`config.mk`:
```
export PLATFORM = asap7
export DESIGN_NAME = ex_stage_flat
export DESIGN_NICKNAME = d
export VERILOG_FILES = /design/src/rtl/ex_pkg.sv /design/src/rtl/ex_stage_if.sv /design/src/rtl/ex_seq_mul.sv /design/src/rtl/ex_stage.sv /design/src/flat_wrapper.sv
export SDC_FILE = /design/constraint.sdc
export NUM_CORES = 1
export LEC_CHECK = 0
export BUFFER_PORTS_ARGS = -buffer_cell BUFx4_ASAP7_75t_R
export CORE_ASPECT_RATIO = 0.75
export CORE_UTILIZATION = 35
export CORNER = BC
export CTS_CLUSTER_SIZE = 12
export DETAILED_ROUTE_END_ITERATION = 8
export GPL_ROUTABILITY_DRIVEN = 1
export PLACE_DENSITY_LB_ADDON = 0.1
export SLEW_MARGIN = 20
export SYNTH_ARGS = -nofsm -noshare
export SYNTH_HDL_FRONTEND = slang
export SYNTH_SLANG_ARGS = --single-unit
```
`constraint.sdc`:
```
# times in ps, capacitances in fF
create_clock -name clk_i -period 690 [get_ports clk_i]
set_clock_uncertainty 5 [all_clocks]
set_input_delay 138 -clock clk_i [delete_from_list [all_inputs] [get_ports clk_i]]
set_output_delay 138 -clock clk_i [all_outputs]
set_load 0.5 [all_outputs]
```
`src/rtl/ex_pkg.sv`:
```
// ex_pkg: shared encodings for the execute stage.
//   ALUOp / funct codes, forward-select codes, internal ALU op enum,
//   multiplier FSM states, ctrl bit positions, and the ALU-control decoder.
package ex_pkg;

    localparam int CTRL_W = 4;

    // ctrl_i / ctrl_o bit positions: {RegWrite, MemtoReg, MemWrite, MemRead}
    localparam int CTRL_REGWRITE = 3;
    localparam int CTRL_MEMTOREG = 2;
    localparam int CTRL_MEMWRITE = 1;
    localparam int CTRL_MEMREAD  = 0;

    localparam logic [1:0] ALUOP_ADD   = 2'b00;
    localparam logic [1:0] ALUOP_SUB   = 2'b01;
    localparam logic [1:0] ALUOP_RTYPE = 2'b10;
    localparam logic [1:0] ALUOP_OR    = 2'b11;

    localparam logic [5:0] FUNCT_ADD = 6'h20;
    localparam logic [5:0] FUNCT_SUB = 6'h22;
    localparam logic [5:0] FUNCT_AND = 6'h24;
    localparam logic [5:0] FUNCT_OR  = 6'h25;
    localparam logic [5:0] FUNCT_SLT = 6'h2A;
    localparam logic [5:0] FUNCT_MUL = 6'h18;

    // 2'b11 falls back to the ID/EX value, same as 2'b00
    localparam logic [1:0] FWD_IDEX = 2'b00;
    localparam logic [1:0] FWD_WB   = 2'b01;
    localparam logic [1:0] FWD_MEM  = 2'b10;

    typedef enum logic [2:0] {
        ALU_ADD, ALU_SUB, ALU_AND, ALU_OR, ALU_SLT, ALU_MUL
    } alu_op_e;

    typedef enum logic [1:0] {
        ST_IDLE, ST_BUSY, ST_DONE
    } mul_state_e;

    function automatic alu_op_e alu_decode(input logic [1:0] alu_op, input logic [5:0] funct);
        alu_op_e op;
        op = ALU_ADD;
        case (alu_op)
            ALUOP_ADD: op = ALU_ADD;
            ALUOP_SUB: op = ALU_SUB;
            ALUOP_OR:  op = ALU_OR;
            default: begin
                case (funct)
                    FUNCT_SUB: op = ALU_SUB;
                    FUNCT_AND: op = ALU_AND;
                    FUNCT_OR:  op = ALU_OR;
                    FUNCT_SLT: op = ALU_SLT;
                    FUNCT_MUL: op = ALU_MUL;
                    default:   op = ALU_ADD; // unknown funct executes as add
                endcase
            end
        endcase
        return op;
    endfunction

endpackage

```
`src/rtl/ex_stage_if.sv`:
```
// ex_stage_if: ID/EX inputs, forwarding inputs and EX/MEM outputs of ex_stage.
//   slave  : the execute stage (consumes ID/EX, drives EX/MEM + stall_o)
//   master : the surrounding pipeline (drives ID/EX, observes EX/MEM)
interface ex_stage_if import ex_pkg::*; #(parameter int DATA_W = 32);
    logic [CTRL_W-1:0] ctrl_i;
    logic              ALUSrc_i;
    logic              RegDst_i;
    logic [1:0]        ALUOp_i;
    logic [5:0]        funct_i;
    logic [DATA_W-1:0] RSdata_i;
    logic [DATA_W-1:0] RTdata_i;
    logic [DATA_W-1:0] Sign_extend_i;
    logic [4:0]        RTaddr_i;
    logic [4:0]        RDaddr_i;
    logic [1:0]        fwdA_i;
    logic [1:0]        fwdB_i;
    logic [DATA_W-1:0] MEMfwd_i;
    logic [DATA_W-1:0] WBfwd_i;
    logic              flush_i;
    logic [CTRL_W-1:0] ctrl_o;
    logic [DATA_W-1:0] ALUresult_o;
    logic [DATA_W-1:0] WriteData_o;
    logic [4:0]        WRaddr_o;
    logic              stall_o;
    logic              overflow_o;

    modport slave (
        input  ctrl_i, ALUSrc_i, RegDst_i, ALUOp_i, funct_i, RSdata_i, RTdata_i,
               Sign_extend_i, RTaddr_i, RDaddr_i, fwdA_i, fwdB_i, MEMfwd_i, WBfwd_i, flush_i,
        output ctrl_o, ALUresult_o, WriteData_o, WRaddr_o, stall_o, overflow_o
    );

    modport master (
        output ctrl_i, ALUSrc_i, RegDst_i, ALUOp_i, funct_i, RSdata_i, RTdata_i,
               Sign_extend_i, RTaddr_i, RDaddr_i, fwdA_i, fwdB_i, MEMfwd_i, WBfwd_i, flush_i,
        input  ctrl_o, ALUresult_o, WriteData_o, WRaddr_o, stall_o, overflow_o
    );
endinterface

```
`src/rtl/ex_seq_mul.sv`:
```
// ex_seq_mul: iterative unsigned shift-add multiplier, low DATA_W bits of a*b.
//   start_i  : begin a multiply (honoured only in IDLE, ignored when flush_i)
//   flush_i  : abort from any state, back to IDLE with accumulator cleared
//   a_i, b_i : operands, latched on start
//   busy_o   : BUSY state; done_o : DONE state (product_o valid)
// Retires MUL_BITS_PER_CYCLE multiplier bits per BUSY cycle.
module ex_seq_mul import ex_pkg::*; #(
    parameter int DATA_W             = 32,
    parameter int MUL_BITS_PER_CYCLE = 1
) (
    input  logic              clk_i,
    input  logic              rst_i,
    input  logic              start_i,
    input  logic              flush_i,
    input  logic [DATA_W-1:0] a_i,
    input  logic [DATA_W-1:0] b_i,
    output logic              busy_o,
    output logic              done_o,
    output logic [DATA_W-1:0] product_o
);
    localparam int MUL_CYCLES = DATA_W / MUL_BITS_PER_CYCLE;
    localparam int CNT_W      = $clog2(MUL_CYCLES);
    localparam logic [CNT_W-1:0] CNT_LAST = CNT_W'(MUL_CYCLES - 1);

    mul_state_e        state_q, state_d;
    logic [DATA_W-1:0] acc_q, acc_d;
    logic [DATA_W-1:0] mcand_q, mcand_d;
    logic [DATA_W-1:0] mplier_q, mplier_d;
    logic [CNT_W-1:0]  cnt_q, cnt_d;
    logic [DATA_W-1:0] part;

    // Partial product for the low MUL_BITS_PER_CYCLE multiplier bits.
    always_comb begin
        part = '0;
        for (int j = 0; j < MUL_BITS_PER_CYCLE; j++)
            if (mplier_q[j]) part = part + (mcand_q << j);
    end

    always_comb begin
        state_d  = state_q;
        acc_d    = acc_q;
        mcand_d  = mcand_q;
        mplier_d = mplier_q;
        cnt_d    = cnt_q;
        case (state_q)
            ST_IDLE: if (start_i) begin
                mcand_d  = a_i;
                mplier_d = b_i;
                acc_d    = '0;
                cnt_d    = '0;
                state_d  = ST_BUSY;
            end
            ST_BUSY: begin
                acc_d    = acc_q + part;
                mcand_d  = mcand_q << MUL_BITS_PER_CYCLE;
                mplier_d = mplier_q >> MUL_BITS_PER_CYCLE;
                cnt_d    = cnt_q + CNT_W'(1);
                if (cnt_q == CNT_LAST) state_d = ST_DONE;
            end
            default: state_d = ST_IDLE;
        endcase
        if (flush_i) begin
            state_d = ST_IDLE;
            acc_d   = '0;
        end
    end

    always_ff @(posedge clk_i or negedge rst_i) begin
        if (!rst_i) begin
            state_q  <= ST_IDLE;
            acc_q    <= '0;
            mcand_q  <= '0;
            mplier_q <= '0;
            cnt_q    <= '0;
        end else begin
            state_q  <= state_d;
            acc_q    <= acc_d;
            mcand_q  <= mcand_d;
            mplier_q <= mplier_d;
            cnt_q    <= cnt_d;
        end
    end

    assign busy_o    = (state_q == ST_BUSY);
    assign done_o    = (state_q == ST_DONE);
    assign product_o = acc_q;
endmodule

```
`src/rtl/ex_stage.sv`:
```
// ex_stage: execute stage. Forwarding muxes, ALU control, ALU, iterative
// multiplier, and the EX/MEM pipeline register.
//   clk_i, rst_i : clock, async active-low reset
//   bus (slave)  : ID/EX fields, forwarding data, flush_i in;
//                  ctrl_o/ALUresult_o/WriteData_o/WRaddr_o/overflow_o/stall_o out
// Optional build macro EX_OVERFLOW_TRAP_EN: signed add/sub overflow sets
// overflow_o and clears RegWrite for that entry; otherwise overflow_o is 0.
module ex_stage import ex_pkg::*; #(
    parameter int DATA_W             = 32,
    parameter int MUL_BITS_PER_CYCLE = 1
) (
    input  logic clk_i,
    input  logic rst_i,
    ex_stage_if.slave bus
);
    logic [DATA_W-1:0] op_a, b_fwd, op_b, alu_res, product;
    logic [4:0]        wr_sel;
    alu_op_e           alu_op;
    logic              mul_dec, mul_busy, mul_done, mul_idle, alu_ovf;

    logic [CTRL_W-1:0] ctrl_q, ctrl_d, mul_ctrl_q, mul_ctrl_d;
    logic [DATA_W-1:0] alu_q, alu_d, wd_q, wd_d;
    logic [4:0]        wr_q, wr_d, mul_wr_q, mul_wr_d;
    logic              ovf_q, ovf_d;

    always_comb begin
        case (bus.fwdA_i)
            FWD_MEM: op_a = bus.MEMfwd_i;
            FWD_WB:  op_a = bus.WBfwd_i;
            default: op_a = bus.RSdata_i;
        endcase
        case (bus.fwdB_i)
            FWD_MEM: b_fwd = bus.MEMfwd_i;
            FWD_WB:  b_fwd = bus.WBfwd_i;
            default: b_fwd = bus.RTdata_i;
        endcase
        op_b   = bus.ALUSrc_i ? bus.Sign_extend_i : b_fwd;
        wr_sel = bus.RegDst_i ? bus.RDaddr_i : bus.RTaddr_i;
        alu_op = alu_decode(bus.ALUOp_i, bus.funct_i);
        mul_dec = (alu_op == ALU_MUL);
    end

    always_comb begin
        case (alu_op)
            ALU_SUB: alu_res = op_a - op_b;
            ALU_AND: alu_res = op_a & op_b;
            ALU_OR:  alu_res = op_a | op_b;
            ALU_SLT: alu_res = {{(DATA_W-1){1'b0}}, ($signed(op_a) < $signed(op_b))};
            default: alu_res = op_a + op_b; // ALU_MUL result comes from the multiplier
        endcase
    end

`ifdef EX_OVERFLOW_TRAP_EN
    logic ovf_chk;
    always_comb begin
        // Only explicit add/sub encodings trap; the unknown-funct add does not.
        ovf_chk = (bus.ALUOp_i == ALUOP_ADD) || (bus.ALUOp_i == ALUOP_SUB) ||
                  ((bus.ALUOp_i == ALUOP_RTYPE) &&
                   ((bus.funct_i == FUNCT_ADD) || (bus.funct_i == FUNCT_SUB)));
        if (alu_op == ALU_SUB)
            alu_ovf = ovf_chk && (op_a[DATA_W-1] != op_b[DATA_W-1]) &&
                      (alu_res[DATA_W-1] != op_a[DATA_W-1]);
        else
            alu_ovf = ovf_chk && (op_a[DATA_W-1] == op_b[DATA_W-1]) &&
                      (alu_res[DATA_W-1] != op_a[DATA_W-1]);
    end
`else
    always_comb alu_ovf = 1'b0;
`endif

    ex_seq_mul #(.DATA_W(DATA_W), .MUL_BITS_PER_CYCLE(MUL_BITS_PER_CYCLE)) u_mul (
        .clk_i     (clk_i),
        .rst_i     (rst_i),
        .start_i   (mul_dec),
        .flush_i   (bus.flush_i),
        .a_i       (op_a),
        .b_i       (op_b),
        .busy_o    (mul_busy),
        .done_o    (mul_done),
        .product_o (product)
    );
    assign mul_idle = !mul_busy && !mul_done;

    always_comb begin
        ctrl_d     = ctrl_q;
        alu_d      = alu_q;
        wd_d       = wd_q;
        wr_d       = wr_q;
        ovf_d      = ovf_q;
        mul_ctrl_d = mul_ctrl_q;
        mul_wr_d   = mul_wr_q;
        if (bus.flush_i) begin
            ctrl_d = '0;
            ovf_d  = 1'b0;
        end else if (mul_done) begin
            // ID/EX still shows the mul here; it is consumed, not restarted.
            ctrl_d = mul_ctrl_q;
            alu_d  = product;
            wr_d   = mul_wr_q;
            ovf_d  = 1'b0;
        end else if (mul_busy || mul_dec) begin
            ctrl_d = '0;
            ovf_d  = 1'b0;
            if (mul_idle) begin
                mul_ctrl_d = bus.ctrl_i;
                mul_wr_d   = wr_sel;
            end
        end else begin
            ctrl_d = bus.ctrl_i;
            if (alu_ovf) ctrl_d[CTRL_REGWRITE] = 1'b0;
            alu_d  = alu_res;
            wd_d   = b_fwd;
            wr_d   = wr_sel;
            ovf_d  = alu_ovf;
        end
    end

    always_ff @(posedge clk_i or negedge rst_i) begin
        if (!rst_i) begin
            ctrl_q     <= '0;
            alu_q      <= '0;
            wd_q       <= '0;
            wr_q       <= '0;
            ovf_q      <= 1'b0;
            mul_ctrl_q <= '0;
            mul_wr_q   <= '0;
        end else begin
            ctrl_q     <= ctrl_d;
            alu_q      <= alu_d;
            wd_q       <= wd_d;
            wr_q       <= wr_d;
            ovf_q      <= ovf_d;
            mul_ctrl_q <= mul_ctrl_d;
            mul_wr_q   <= mul_wr_d;
        end
    end

    // Gated by reset so every output reads 0 while rst_i is low.
    assign bus.stall_o     = rst_i && !bus.flush_i && (mul_busy || (mul_idle && mul_dec));
    assign bus.ctrl_o      = ctrl_q;
    assign bus.ALUresult_o = alu_q;
    assign bus.WriteData_o = wd_q;
    assign bus.WRaddr_o    = wr_q;
    assign bus.overflow_o  = ovf_q;
endmodule

```
`src/flat_wrapper.sv`:
```
// flat-port wrapper written by rule: the top's interface ports become plain ports
module ex_stage_flat import ex_pkg::*;
#(
    parameter int DATA_W             = 32,
    parameter int MUL_BITS_PER_CYCLE = 1
)
  (clk_i, rst_i, bus_ctrl_i, bus_ALUSrc_i, bus_RegDst_i, bus_ALUOp_i, bus_funct_i, bus_RSdata_i, bus_RTdata_i, bus_Sign_extend_i, bus_RTaddr_i, bus_RDaddr_i, bus_fwdA_i, bus_fwdB_i, bus_MEMfwd_i, bus_WBfwd_i, bus_flush_i, bus_ctrl_o, bus_ALUresult_o, bus_WriteData_o, bus_WRaddr_o, bus_stall_o, bus_overflow_o);
  ex_stage_if #(.DATA_W(DATA_W)) bus_i ();
  input  logic clk_i;
  input  logic rst_i;
  input wire logic [$bits(bus_i.ctrl_i)-1:0] bus_ctrl_i;
  input wire logic [$bits(bus_i.ALUSrc_i)-1:0] bus_ALUSrc_i;
  input wire logic [$bits(bus_i.RegDst_i)-1:0] bus_RegDst_i;
  input wire logic [$bits(bus_i.ALUOp_i)-1:0] bus_ALUOp_i;
  input wire logic [$bits(bus_i.funct_i)-1:0] bus_funct_i;
  input wire logic [$bits(bus_i.RSdata_i)-1:0] bus_RSdata_i;
  input wire logic [$bits(bus_i.RTdata_i)-1:0] bus_RTdata_i;
  input wire logic [$bits(bus_i.Sign_extend_i)-1:0] bus_Sign_extend_i;
  input wire logic [$bits(bus_i.RTaddr_i)-1:0] bus_RTaddr_i;
  input wire logic [$bits(bus_i.RDaddr_i)-1:0] bus_RDaddr_i;
  input wire logic [$bits(bus_i.fwdA_i)-1:0] bus_fwdA_i;
  input wire logic [$bits(bus_i.fwdB_i)-1:0] bus_fwdB_i;
  input wire logic [$bits(bus_i.MEMfwd_i)-1:0] bus_MEMfwd_i;
  input wire logic [$bits(bus_i.WBfwd_i)-1:0] bus_WBfwd_i;
  input wire logic [$bits(bus_i.flush_i)-1:0] bus_flush_i;
  output wire logic [$bits(bus_i.ctrl_o)-1:0] bus_ctrl_o;
  output wire logic [$bits(bus_i.ALUresult_o)-1:0] bus_ALUresult_o;
  output wire logic [$bits(bus_i.WriteData_o)-1:0] bus_WriteData_o;
  output wire logic [$bits(bus_i.WRaddr_o)-1:0] bus_WRaddr_o;
  output wire logic [$bits(bus_i.stall_o)-1:0] bus_stall_o;
  output wire logic [$bits(bus_i.overflow_o)-1:0] bus_overflow_o;
  assign bus_i.ctrl_i = bus_ctrl_i;
  assign bus_i.ALUSrc_i = bus_ALUSrc_i;
  assign bus_i.RegDst_i = bus_RegDst_i;
  assign bus_i.ALUOp_i = bus_ALUOp_i;
  assign bus_i.funct_i = bus_funct_i;
  assign bus_i.RSdata_i = bus_RSdata_i;
  assign bus_i.RTdata_i = bus_RTdata_i;
  assign bus_i.Sign_extend_i = bus_Sign_extend_i;
  assign bus_i.RTaddr_i = bus_RTaddr_i;
  assign bus_i.RDaddr_i = bus_RDaddr_i;
  assign bus_i.fwdA_i = bus_fwdA_i;
  assign bus_i.fwdB_i = bus_fwdB_i;
  assign bus_i.MEMfwd_i = bus_MEMfwd_i;
  assign bus_i.WBfwd_i = bus_WBfwd_i;
  assign bus_i.flush_i = bus_flush_i;
  assign bus_ctrl_o = bus_i.ctrl_o;
  assign bus_ALUresult_o = bus_i.ALUresult_o;
  assign bus_WriteData_o = bus_i.WriteData_o;
  assign bus_WRaddr_o = bus_i.WRaddr_o;
  assign bus_stall_o = bus_i.stall_o;
  assign bus_overflow_o = bus_i.overflow_o;
  ex_stage #(.DATA_W(DATA_W), .MUL_BITS_PER_CYCLE(MUL_BITS_PER_CYCLE)) u_core (.clk_i(clk_i), .rst_i(rst_i), .bus(bus_i));
endmodule
```
# After elaboration in Yosys (flattened, before gate mapping)
# Index checks and enable logic that the tools add are counted.
[op_classes]
addsub = 4
n_lt_le_gt_ge = 1
eq_ne = 23
mux = 28
n_bitwise = 5
n_reduce_logical = 19
[op_table]
columns = ["operator", "n"]
rows = [
  ["$pmux W32 S2", 5],
  ["$mux W32", 8],
  ["$pmux W32 S4", 1],
  ["$add A32 B32 Y32", 2],
  ["$and A32 B32 Y32", 1],
  ["$lt A32 B32 Y1", 1],
  ["$or A32 B32 Y32", 1],
  ["$sub A32 B32 Y32", 1],
  ["$eq A6 B6 Y1 const B", 4],
  ["$mux W5", 4],
  ["$pmux W3 S5", 1],
  ["$mux W4", 3],
  ["$pmux W5 S2", 1],
  ["$pmux W3 S3", 1],
  ["$eq A2 B1 Y1 const B", 4],
  ["$eq A2 B2 Y1 const B", 4],
  ["$reduce_and A2 Y1", 4],
  ["$eq A3 B2 Y1 const B", 2],
  ["$eq A3 B3 Y1 const B", 2],
  ["$eq A6 B5 Y1 const B", 1],
  ["$mux W2", 3],
  ["$add A5 B1 Y5 const B", 1],
  ["$eq A5 B5 Y1 const B", 1],
  ["$logic_and A1 B1 Y1", 4],
  ["13 further kinds", 20],
]
[word_totals]
reg_bits = 185
word_cells = 91

# Depth between registers and ports, before layout
# Gate-level depths: netlist of run 1.
[logic_depth]
ltp_word = 8
mapped_depth = 20
mapped_depth_nobuf = 18

# Modules after synthesis
# Synthesis of run 1 repeated with hierarchy kept, for this count alone.
[unflattened]
cells_unflattened = 2674
hier_area_um2 = 320.716
[by_module_without_submodules]
columns = ["module", "instances", "cells_each", "area_each_um2", "seq_area_each_um2"]
rows = [
  ["ex_stage", 1, 1620, 183.941, 31.085],
  ["ex_seq_mul", 1, 1054, 136.775, 39.045],
]

# Worst setup path before layout of run 1
# OpenSTA, ideal clock, no wires.
[synth_path]
kind = "input port to flip-flop"
start = "input bus_fwdB_i[0]"
end = "register u_core.alu_q[31], in the netlist u_core.bus.ALUresult_o[31]"
setup_ps = 14.7
t_arrival_ps = 550.3
t_required_ps = 670.3
setup_slack_ps = 120.0
path_stages = 19
path_buffers = 2
cell_sequence = "BUFx6f > XOR2x2 > BUFx6f > NOR2x2 > OR4x2 > AO21x2 > AND2x4 > OR4x1 > OA211x2 > OR5x1 > AND2x2 > AO221x1 > MAJx2 > MAJx2 > FAx1 > INVx1 > OA222x2 > OAI22x1 > AO21x1"
[synth_between]
elab_chain_cells = 7
word_cells_on_any_way = 11
[synth_rtl]
columns = ["item", "line_no", "rtl"]
rows = [
  ["from (decl)", "flat_wrapper.sv:22", "input wire logic [$bits(bus_i.fwdB_i)-1:0] bus_fwdB_i;"],
  ["$eq A2 B1 Y1 or $eq A2 B2 Y1 (tied branches)", "ex_stage.sv:32", "case (bus.fwdB_i)"],
  ["$pmux W32 S2 (*)", "ex_stage.sv:32", ""],
  ["$mux W32 (*)", "ex_stage.sv:37", "op_b = bus.ALUSrc_i ? bus.Sign_extend_i : b_fwd;"],
  ["$add A32 B32 Y32, or another cell as far along", "ex_stage.sv:49", "default: alu_res = op_a + op_b;"],
  ["$pmux W32 S4 (*)", "ex_stage.sv:44", "case (alu_op)"],
  ["$mux W32 (*)", "ex_stage.sv:101", "end else if (mul_busy || mul_dec) begin"],
  ["$mux W32 (*)", "ex_stage.sv:95", "end else if (mul_done) begin"],
  ["to (signal assigned)", "ex_stage.sv:129", "alu_q <= alu_d;"],
  ["to (decl)", "ex_stage.sv:22", "logic [DATA_W-1:0] alu_q, alu_d, wd_q, wd_d;"],
]
# Mark *: on every way between the ends. The rest lies on a longest branch, timed or not. The select of a mux whose other input is x is not followed.
# A chain may end at the register's enable or synchronous reset.

# Worst setup path in the final report of run 1
# Ends and elaborated chain as after synthesis.

==> results of run 1 <==
state kept, by name, indices dropped and copies added (netlist names):
| name | count |
|---|---|
| u_core.bus.ALUresult_o | 32 |
| u_core.bus.WRaddr_o | 5 |
| u_core.bus.WriteData_o | 32 |
| u_core.bus.ctrl_o | 4 |
| u_core.mul_ctrl_q | 4 |
| u_core.mul_wr_q | 5 |
| u_core.u_mul.cnt_q | 5 |
| u_core.u_mul.mcand_q | 32 |
| u_core.u_mul.mplier_q | 32 |
| u_core.u_mul.product_o | 32 |
| u_core.u_mul.state_q | 2 |
worst paths after layout:
kind	startpoint	end	slack, ps	depth (start not counted)
max in group asynchronous	rst_i	u_core.u_mul.cnt_q[0]	501	2
min in group asynchronous	rst_i	u_core.u_mul.mcand_q[25]	76	1
setup reg to reg	u_core.u_mul.mplier_q[0]	u_core.u_mul.product_o[27]	206	14
hold / removal	u_core.bus.ALUresult_o[13]	u_core.bus.ALUresult_o[13]	33	1
setup / recovery	bus_fwdB_i[0]	u_core.bus.ALUresult_o[31]	100	18
hold reg to reg	u_core.bus.ALUresult_o[13]	u_core.bus.ALUresult_o[13]	33	1
power by group through the flow:
stage	Combinational [uW]	Clock [uW]	Sequential (uW)
final	754	459	372
after floorplan	572	0	373
after global placement	748	0	379
after global routing	784	478	373
after CTS	752	465	372
after detailed placement	749	0	379
synthesized netlist by cell type (2+ instances only):
cell type	n	area [sq um]
OA22x2	17	2.48
AND2x2	125	10.9
BUFx3	11	0.962
AOI21x1	83	9.68
OA211x2	154	18.0
AO22x1	20	2.62
OA21x2	87	8.88
NOR3x1	3	0.481
AO222x2	3	0.525
AO211x2	6	1.40
OR4x1	18	1.84
MAJx2	108	14.2
OR2x2	104	9.10
AND4x1	28	2.86
XNOR2x2	82	13.2
AOI22x1	5	0.729
AOI221x1	11	2.25
BUFx6f	2	0.292
AOI211x1	6	1.05
AND2x4	2	0.292
OAI21x1	59	6.88
OAI22x1	28	4.08
NAND3x1	7	1.12
AND5x1	6	0.700
INVx1	234	10.2
NAND2x1	152	13.3
XOR2x2	16	2.57
DFFASRHQNx1	185	70.1
OA31x2	5	1.09
OA221x2	2	0.467
OR4x2	3	0.350
FAx1	2	0.408
NOR2x1	107	9.36
AO21x2	2	0.204
OR5x1	2	0.233
AND3x1	65	5.69
AO31x2	10	2.33
BUFx2	152	11.1
AO221x1	51	7.44
NOR2x2	4	0.583
AO21x1	195	17.1
OR3x1	129	11.3
AO32x1	22	2.57
cell type report:
cell class	count	area, sq um	area share, %
Timing Repair Buffer	302	30.6	9.48
Multi-Input combinational cell	1733	189	58.4
Clock inverter	12	3.06	0.947
Inverter	235	10.3	3.19
Tie cell	186	8.14	2.52
Clock buffer	20	5.63	1.74
Sequential cell	185	70.1	21.7
Tap cell	226	6.59	2.04
cells by family after synthesis:
logic type | after synthesis | synth area share, %
AOI/OAI and AO/OA | 768 | 32.0
adders and majority gates | 110 | 5.18
DFF | 185 | 24.9
other | 2 | 0.0311
xor gates and xnor gates | 99 | 5.64
buffers and inverters | 401 | 8.08
and+or+nand+nor | 756 | 24.2
per-stage QoR:
| step | std cells | hold slack, ps | cell area [sq um] | power [uW] | worst slack [ps] |
|---|---|---|---|---|---|
| after floorplan | 2505 | 31.8 | 290 | 945 | 120 |
| after global placement | 2866 | 33.1 | 314 | 1130 | 49.5 |
| after detailed placement | 2867 | 33.4 | 315 | 1130 | 51.4 |
| after CTS | 2899 | 33.6 | 323 | 1590 | 115 |
| after global routing | 2899 | 34.3 | 323 | 1640 | 92.0 |
| final | 2899 | 33.1 | 323 | 1590 | 99.6 |
metal layers:
| metal | routed length [microns] | part of all wire [%] |
|---|---|---|
| M6 | 2 | 0.022 |
| M2 | 3630 | 40 |
| M7 | 0 | 0 |
| M4 | 724 | 8.0 |
| M5 | 264 | 2.9 |
| M3 | 4410 | 49 |
==> results.yml, run 1 <==
outcome:
  status: "finished clean"
floorplan:
  die_width_microns: 34.8
  die_h_microns: 26.6
  start_util_pct: 35.4
  die-area_sq_um: 923
  core-area_sq_um: 795
  rows: 90
  ios: 266
power:
  power.internal_uw: 979
  clkPwrFrac_pct: 29.0
  ir_worst_vdd_uv: 2580
  p_seq_share_pct: 23.5
  swShare_pct: 38.2
  leakagePower_uw: 0.206
  power.density_nw_per_um2: 4900
  combPwrFrac_pct: 47.6
  switching_power_uw: 606
route:
  drcViolationCount: 0
  wl_per_cell_microns: 3.12
  postRouteAntennaNets: 0
  dr.first_iter.drc_count: 716
  firstDrtPassIters: 5
  drt_wl_total_microns: 9030
  via_per_inst: 8.47
  route.vias.total: 24500
setup_path:
  path_cells: "BUFx4, XOR2x2, NOR2x2, OR4x2, AO21x2, AO22x2, OR4x1, OA211x2, OR5x1, AND2x2, AO221x1, MAJx2, MAJx2, FAx1, INVx1, OA222x2, OAI22x1, AO21x1"
  cpPeakStageDelay_ps: 59
  path_buf_inv: 2
  cp_top_family: "compound AO/OA/AOI/OAI gates"
  cpMostUsedCell: "MAJx2"
  startpoint_type: "input pin"
  cp_slowest_cell: "XOR2x2"
  arrival_ps: 641
  end_kind: "flop"
  critical_path_required_ps: 741
  crit_fanout: 27
  crit_type: "input pin to flop"
logic_synthesis:
  netlist_instances: 2321
  synth_ff_type: "DFFASRHQNx1"
  synth-seq-cells: 185
  avgSynthCellArea_sq_um: 0.121
  async_flop_share_pct: 100
  yosys_warnings: 1
  syn-cell-area_sq_um: 282
  yosysUniqueCellTypes: 51
  ys_seq_area_share_pct: 24.9
cells_and_area:
  area_growth_pct: 14.8
  fillCellCount: 4208
  fin_nets: 2853
  drive_above_1_share_pct: 40.0
  final_common_cell: "BUFx4"
  most-common-layout-cells: "264 x BUFx4, 234 x INVx1, 194 x AO21x1"
  diodes: 0
  utilization_pct: 40.7
placement:
  dp_hpwl_microns: 6980
  portBuffers: 264
  gp_congestion: 0.604
clock_network:
  clkLatencyLatePin_ps: 68
  numCtsBuffers: 17
  ctsHtreeMaxLevel: 4
  clkTransAtPathRegs_ps: 13
  cts_root_buf: "BUFx8"
  cts_tree: "done"
  post_cts.repair.setup_buffers: 0
  cts.sink_count: 185
  cts_resized: 0
  cts_buffer_depth: 2
  holdBufCountCts: 0
timing:
  rsz0062_at_grt: "no"
  worst_slew_margin_rel_pct: 35.7
  clock.fmax_mhz: 1690
  worstMarginPinSlew_ps: 206
  hold_violations: 0
  slew_violations: 0
  fin_crit_ps: 590
  setup_violations: 0
  period_share_pct: 85.6
  tns_ps: 0
global_routing:
  grt_pass1_wl_microns: 13000
  grt_max_degree: 84
  top_usage_layer: "M2"
  grt.total_usage_pct: 11.6
  use_m4_pct: 2.68
  grtUsagem3_pct: 23.5
  grt_overflow_total: 0
  grt_pass1_vias: 21500
  use_m2_pct: 27.5
run:
  drv_cap: 0
hold_path:
  hold_path_class: "flop to flop"
Power figures use the tool's default switching activity.
==> run 2, diff against run 1 <==
--- a/config.mk
+++ b/config.mk
@@ -5,6 +5,7 @@
 export SDC_FILE = /design/constraint.sdc
 export NUM_CORES = 1
 export LEC_CHECK = 0
+export ABC_AREA = 1
 export BUFFER_PORTS_ARGS = -buffer_cell BUFx4_ASAP7_75t_R
 export CORE_ASPECT_RATIO = 0.75
 export CORE_UTILIZATION = 35
==> results.yml, run 2 <==
outcome:
  status: "finished clean"
floorplan:
  core-area_sq_um: 900
  rows: 96
  ios: 266
  die_width_microns: 36.8
  die_h_microns: 28.1
  start_util_pct: 35.2
  die-area_sq_um: 1030
global_routing:
  use_m4_pct: 3.46
  use_m2_pct: 29.3
  grt_pass1_wl_microns: 14800
  grt_pass1_vias: 23600
  grtUsagem3_pct: 22.8
  grt.total_usage_pct: 11.9
  grt_overflow_total: 0
  grt_max_degree: 85
  top_usage_layer: "M2"
route:
  route.m4.wl_microns: 970
  wl_m3_microns: 4760
  drt_wl_total_microns: 10300
  wl_m2_microns: 4300
  dr.first_iter.drc_count: 479
  drcViolationCount: 0
  postRouteAntennaNets: 0
  route.vias.total: 26600
  firstDrtPassIters: 4
  wl_per_cell_microns: 2.99
  via_per_inst: 7.72
logic_synthesis:
  synth-seq-cells: 185
  synth-compound-area-share_pct: 30.5
  syn-cell-area_sq_um: 317
  netlist_instances: 2808
  synth_comb_area_leader: "simple AND/OR/NAND/NOR gates"
  yosysUniqueCellTypes: 46
  synthAdderAreaFrac_pct: 0.873
  synth_ff_type: "DFFASRHQNx1"
  yosys_warnings: 1
  yosysMostFrequentCell: "INVx1"
  yosysTopAreaCellShare_pct: 22.1
  synth-simple-area-share_pct: 31.8
  avgSynthCellArea_sq_um: 0.113
  ys_top_cells_by_count: "468 x INVx1, 321 x AO21x1, 309 x NAND2x1, 267 x NOR2x1, 233 x OAI21x1"
  synth_largest_area_cell: "DFFASRHQNx1"
  synth_xor_area_share_pct: 4.17
  async_flop_share_pct: 100
  synthTopCellsByArea: "DFFASRHQNx1 22%, AO21x1 8.9%, OAI21x1 8.6%"
  ys_seq_area_share_pct: 22.1
clock_network:
  cts.sink_count: 185
  clkTransAtPathRegs_ps: 12
  numCtsBuffers: 17
  holdBufCountCts: 0
  cts_buffer_depth: 2
  cts_tree: "done"
  ctsHtreeMaxLevel: 4
  cts_root_buf: "BUFx8"
  clkLatencyLatePin_ps: 69
  cts_resized: 0
  post_cts.repair.setup_buffers: 0
timing:
  fin_crit_ps: 556
  slew_violations: 0
  clock.fmax_mhz: 1800
  setup_violations: 0
  hold_violations: 0
  period_share_pct: 80.6
  worstMarginPinSlew_ps: 208
  worst_slew_margin_rel_pct: 35.0
  final.setup.worst_slack_ps: 134
  tns_ps: 0
  rsz0062_at_grt: "no"
setup_path:
  cp_slowest_cell: "NOR2x2"
  path_cells: "BUFx4, INVx5, NOR2x2, NAND2x1, NAND2x1, OAI21x1, NAND2x1, NAND2x1, NAND2x2, NAND2x1, NOR2x1, NAND3x1, AOI21x1, NOR2x1, OA211x2, FAx1, AO221x1, AOI21x1, OAI21x1"
  cpPeakStageDelay_ps: 44
  startpoint_type: "input pin"
  crit_type: "input pin to flop"
  end_kind: "flop"
  cpMostUsedCell: "NAND2x1"
  path_buf_inv: 2
  r2r_setup_slack_ps: 263
  crit_fanout: 24
  critical_path_required_ps: 729
  cp_top_family: "simple AND/OR/NAND/NOR gates"
  arrival_ps: 595
cells_and_area:
  drive_above_1_share_pct: 24.8
  design_area_sq_um: 359
  utilization_pct: 39.9
  most-common-layout-cells: "466 x INVx1, 321 x AO21x1, 309 x NAND2x1"
  final_common_cell: "INVx1"
  fillCellCount: 4824
  diodes: 0
  fin_nets: 3382
  area_growth_pct: 13.1
placement:
  dp_hpwl_microns: 8320
  placed_area_sq_um: 351
  gp_congestion: 0.634
  place_ws_ps: 94.2
  portBuffers: 264
power:
  leakagePower_uw: 0.207
  power.total_uw: 2210
  ir_worst_vdd_uv: 1940
  power.density_nw_per_um2: 6170
run:
  drv_cap: 0
hold_path:
  hold_path_class: "flop to flop"
-- run 2: power breakdown --
group	internal [uW]	leakage (uW)	switching, uW	total [uW]
Sequential	460	0.0204	62.0	522
Combinational	517	0.179	710	1230
Clock	256	0.00694	208	464
Total	1230	0.207	979	2210
-- run 2: stage by stage --
step                cells  hold WS (ps)
floorplan            2992          31.8
global placement     3411          33.3
detailed placement   3411          33.1
CTS                  3443          28.5
global route         3443          34.0
finish               3443          33.2
-- run 2: cell families (layout without fill, tap and decap cells) --
family	after synthesis	count (layout)
buffers and inverters	602	812
XOR/XNOR	82	82
AO/OA/AOI/OAI	901	901
AND/OR/NAND/NOR	1016	1016
flip-flops	185	185
other	2	186
adder cells (fa/ha/maj)	20	20
-- run 2: cell type report --
| type | count | area [sq um] | share of cell area [%] |
|---|---|---|---|
| Multi-Input combinational cell | 2019 | 214 | 59.5 |
| Sequential cell | 185 | 70.1 | 19.5 |
| Timing Repair Buffer | 295 | 29.9 | 8.34 |
| Inverter | 485 | 21.6 | 6.03 |
| Tie cell | 186 | 8.14 | 2.27 |
| Tap cell | 241 | 7.03 | 1.96 |
| Clock buffer | 19 | 5.72 | 1.59 |
| Clock inverter | 13 | 2.64 | 0.735 |
-- run 2: worst paths after layout --
kind | from | endpoint | cells after the start
min in group asynchronous | rst_i | u_core.bus.WriteData_o[3] | 1
worst min register to register | u_core.bus.ALUresult_o[15] | u_core.bus.ALUresult_o[15] | 1
worst max register to register | u_core.u_mul.mplier_q[0] | u_core.u_mul.product_o[20] | 15
worst max-delay path | bus_fwdB_i[0] | u_core.bus.ALUresult_o[31] | 19
worst min-delay path | u_core.bus.ALUresult_o[15] | u_core.bus.ALUresult_o[15] | 1
max in group asynchronous | rst_i | u_core.mul_ctrl_q[1] | 2
-- run 2: worst reg2reg max path: cells and delay by family (launching register included) --
kind,cells,stage delay (ps)
simple gates,7,133
buf+inv,2,123
flops,1,39
compound gates,6,107
-- run 2: routing by layer --
metal  vias to the layer above  share of wire, %
M7                           -                 0
M4                         268               9.4
M6                           0             0.058
M5                           8               2.6
M1                        9651                 -
M3                        1635                46
M2                       15000                42
==> run 3, diff against run 2 <==
==> constraint.sdc (replaced) <==
# times in ps, capacitances in fF
create_clock -name clk_i -period 470 [get_ports clk_i]
set_clock_uncertainty 5 [all_clocks]
set_input_delay 94 -clock clk_i [delete_from_list [all_inputs] [get_ports clk_i]]
set_output_delay 94 -clock clk_i [all_outputs]
set_load 0.5 [all_outputs]
==> results.yml, run 3 (synthesis gave the netlist of run 2 again) <==
power:
  power.density_nw_per_um2: 8960
  leakagePower_uw: 0.218
  ir_worst_vdd_uv: 3150
floorplan:
  die_width_microns: 36.8
  die_h_microns: 28.1
  die-area_sq_um: 1030
  core-area_sq_um: 900
  rows: 96
  start_util_pct: 35.2
  ios: 266
clock_network:
  clkTransAtPathRegs_ps: 15
  cts_buffer_depth: 2
  cts_resized: 0
  clkLatencyLatePin_ps: 73
  post_cts.repair.setup_buffers: 0
  numCtsBuffers: 17
  cts.sink_count: 185
  ctsHtreeMaxLevel: 4
  cts_root_buf: "BUFx8"
  cts_tree: "done"
  holdBufCountCts: 0
setup_path:
  r2r-start: "u_core.u_mul.state_q[1]"
  r2r_setup_slack_ps: 98
  end_kind: "flop"
  rr_worst_depth: 7
  crit_type: "input pin to flop"
  arrival_ps: 469
  reg2reg_to: "u_core.bus.ALUresult_o[18]"
  critical_path_required_ps: 510
  crit_fanout: 20
  startpoint_type: "input pin"
route:
  postRouteAntennaNets: 0
  route.m4.wl_microns: 939
  firstDrtPassIters: 4
  drt_wl_total_microns: 10400
  route.vias.total: 27200
  dr.first_iter.drc_count: 349
  drcViolationCount: 0
  wl_per_cell_microns: 2.92
  wl_m2_microns: 4370
  wl_m3_microns: 4860
  via_per_inst: 7.60
placement:
  gp_congestion: 0.630
  dp_hpwl_microns: 8570
  place_ws_ps: -2.75
  portBuffers: 264
  placed_area_sq_um: 363
run:
  drv_cap: 0
timing:
  worst_slew_margin_rel_pct: 29.9
  fin_crit_ps: 428
  worstMarginPinSlew_ps: 224
  rsz0062_at_grt: "no"
  slew_violations: 0
  final.setup.worst_slack_ps: 41.6
  period_share_pct: 91.1
  clock.fmax_mhz: 2330
  setup_violations: 0
  hold_violations: 0
global_routing:
  grt.total_usage_pct: 12.1
  grt_pass1_wl_microns: 15100
  grt_pass1_vias: 24300
  grt_overflow_total: 0
  grt_max_degree: 116
outcome:
  status: "finished clean"
cells_and_area:
  utilization_pct: 41.2
  design_area_sq_um: 371
  fin_nets: 3519
  multi_input_area_sq_um: 214
  drive_above_1_share_pct: 27.9
  final_common_cell: "INVx1"
  final-seq-area_sq_um: 70.1
  most-common-layout-cells: "466 x INVx1, 321 x AO21x1, 309 x NAND2x1"
  fillCellCount: 4775
  diodes: 0
  area_growth_pct: 17.0
hold_path:
  hold_path_class: "input pin to asynchronous set/reset pin"
==> run 3: changes by cell type in the layout (fill, tap and decap cells not counted), sizes merged <==
cell	previous run	this run
BUF	314	455
CKINVDC	6	3
INV	492	491
==> run 3: routing by layer <==
layer / share of wire (%) / up-vias / global-route usage, %
M1: - / 9926 / -
M2: 42 / 15300 / 29.9
M3: 47 / 1648 / 23.4
M4: 9.0 / 268 / 3.15
M5: 2.4 / 8 / 2.45
M6: 0.12 / 0 / 0.155
M7: 0 / - / 0
==> run 3: worst max path at each step <==
stage	start	to	cells past startpoint
final	bus_fwdB_i[1]	u_core.bus.ALUresult_o[31]	19
after detailed placement	bus_fwdB_i[1]	u_core.bus.ALUresult_o[31]	19
after CTS	u_core.u_mul.state_q[1]	bus_stall_o	5
after global placement	bus_fwdB_i[1]	u_core.bus.ALUresult_o[31]	19
after global routing	bus_fwdB_i[1]	u_core.bus.ALUresult_o[31]	19
after floorplan	bus_fwdB_i[1]	u_core.bus.ALUresult_o[31]	18
==> run 3: layout make-up <==
type | instances | share of cell area (%)
tie | 186 | 2.19
clock buffer | 23 | 1.66
sequential | 185 | 18.9
multi-input combinational | 2019 | 57.6
tap | 241 | 1.89
clock inverter | 9 | 0.424
timing repair buffer | 432 | 11.5
inverter | 485 | 5.83
==> run 3: worst max-delay path, cell delays in order <==
cell and delay (ps):
BUFx4 27, XOR2x1 25, BUFx6f 22, NOR2x1 27, INVx1 12, AOI21x1 13, OAI21x1 15, NAND2x2 14
NOR2x1 12, INVx1 13, NOR2x1 15, NAND3x1 24, AOI21x1 13, NOR2x1 14, OA211x2 25, FAx1 29
AO221x1 25, AOI21x1 8, OAI21x1 9
==> run 3: stage by stage <==
step	hold WS [ps]	power, uW	setup TNS [ps]	instances
2_1_floorplan	31.8	2220	0	2992
3_3_place_gp	33.2	2650	0	3548
3_5_place_dp	33.4	2650	-2.75	3548
4_1_cts	24.0	3340	0	3580
5_1_grt	22.4	3450	0	3580
6_report	25.9	3330	0	3580
==> run 3: report_power, final <==
group / switching [uW] / leakage (uW) / internal (uW)
Sequential: 92.8 / 0.0204 / 675
Clock: 290 / 0.00682 / 387
Combinational: 1060 / 0.191 / 823
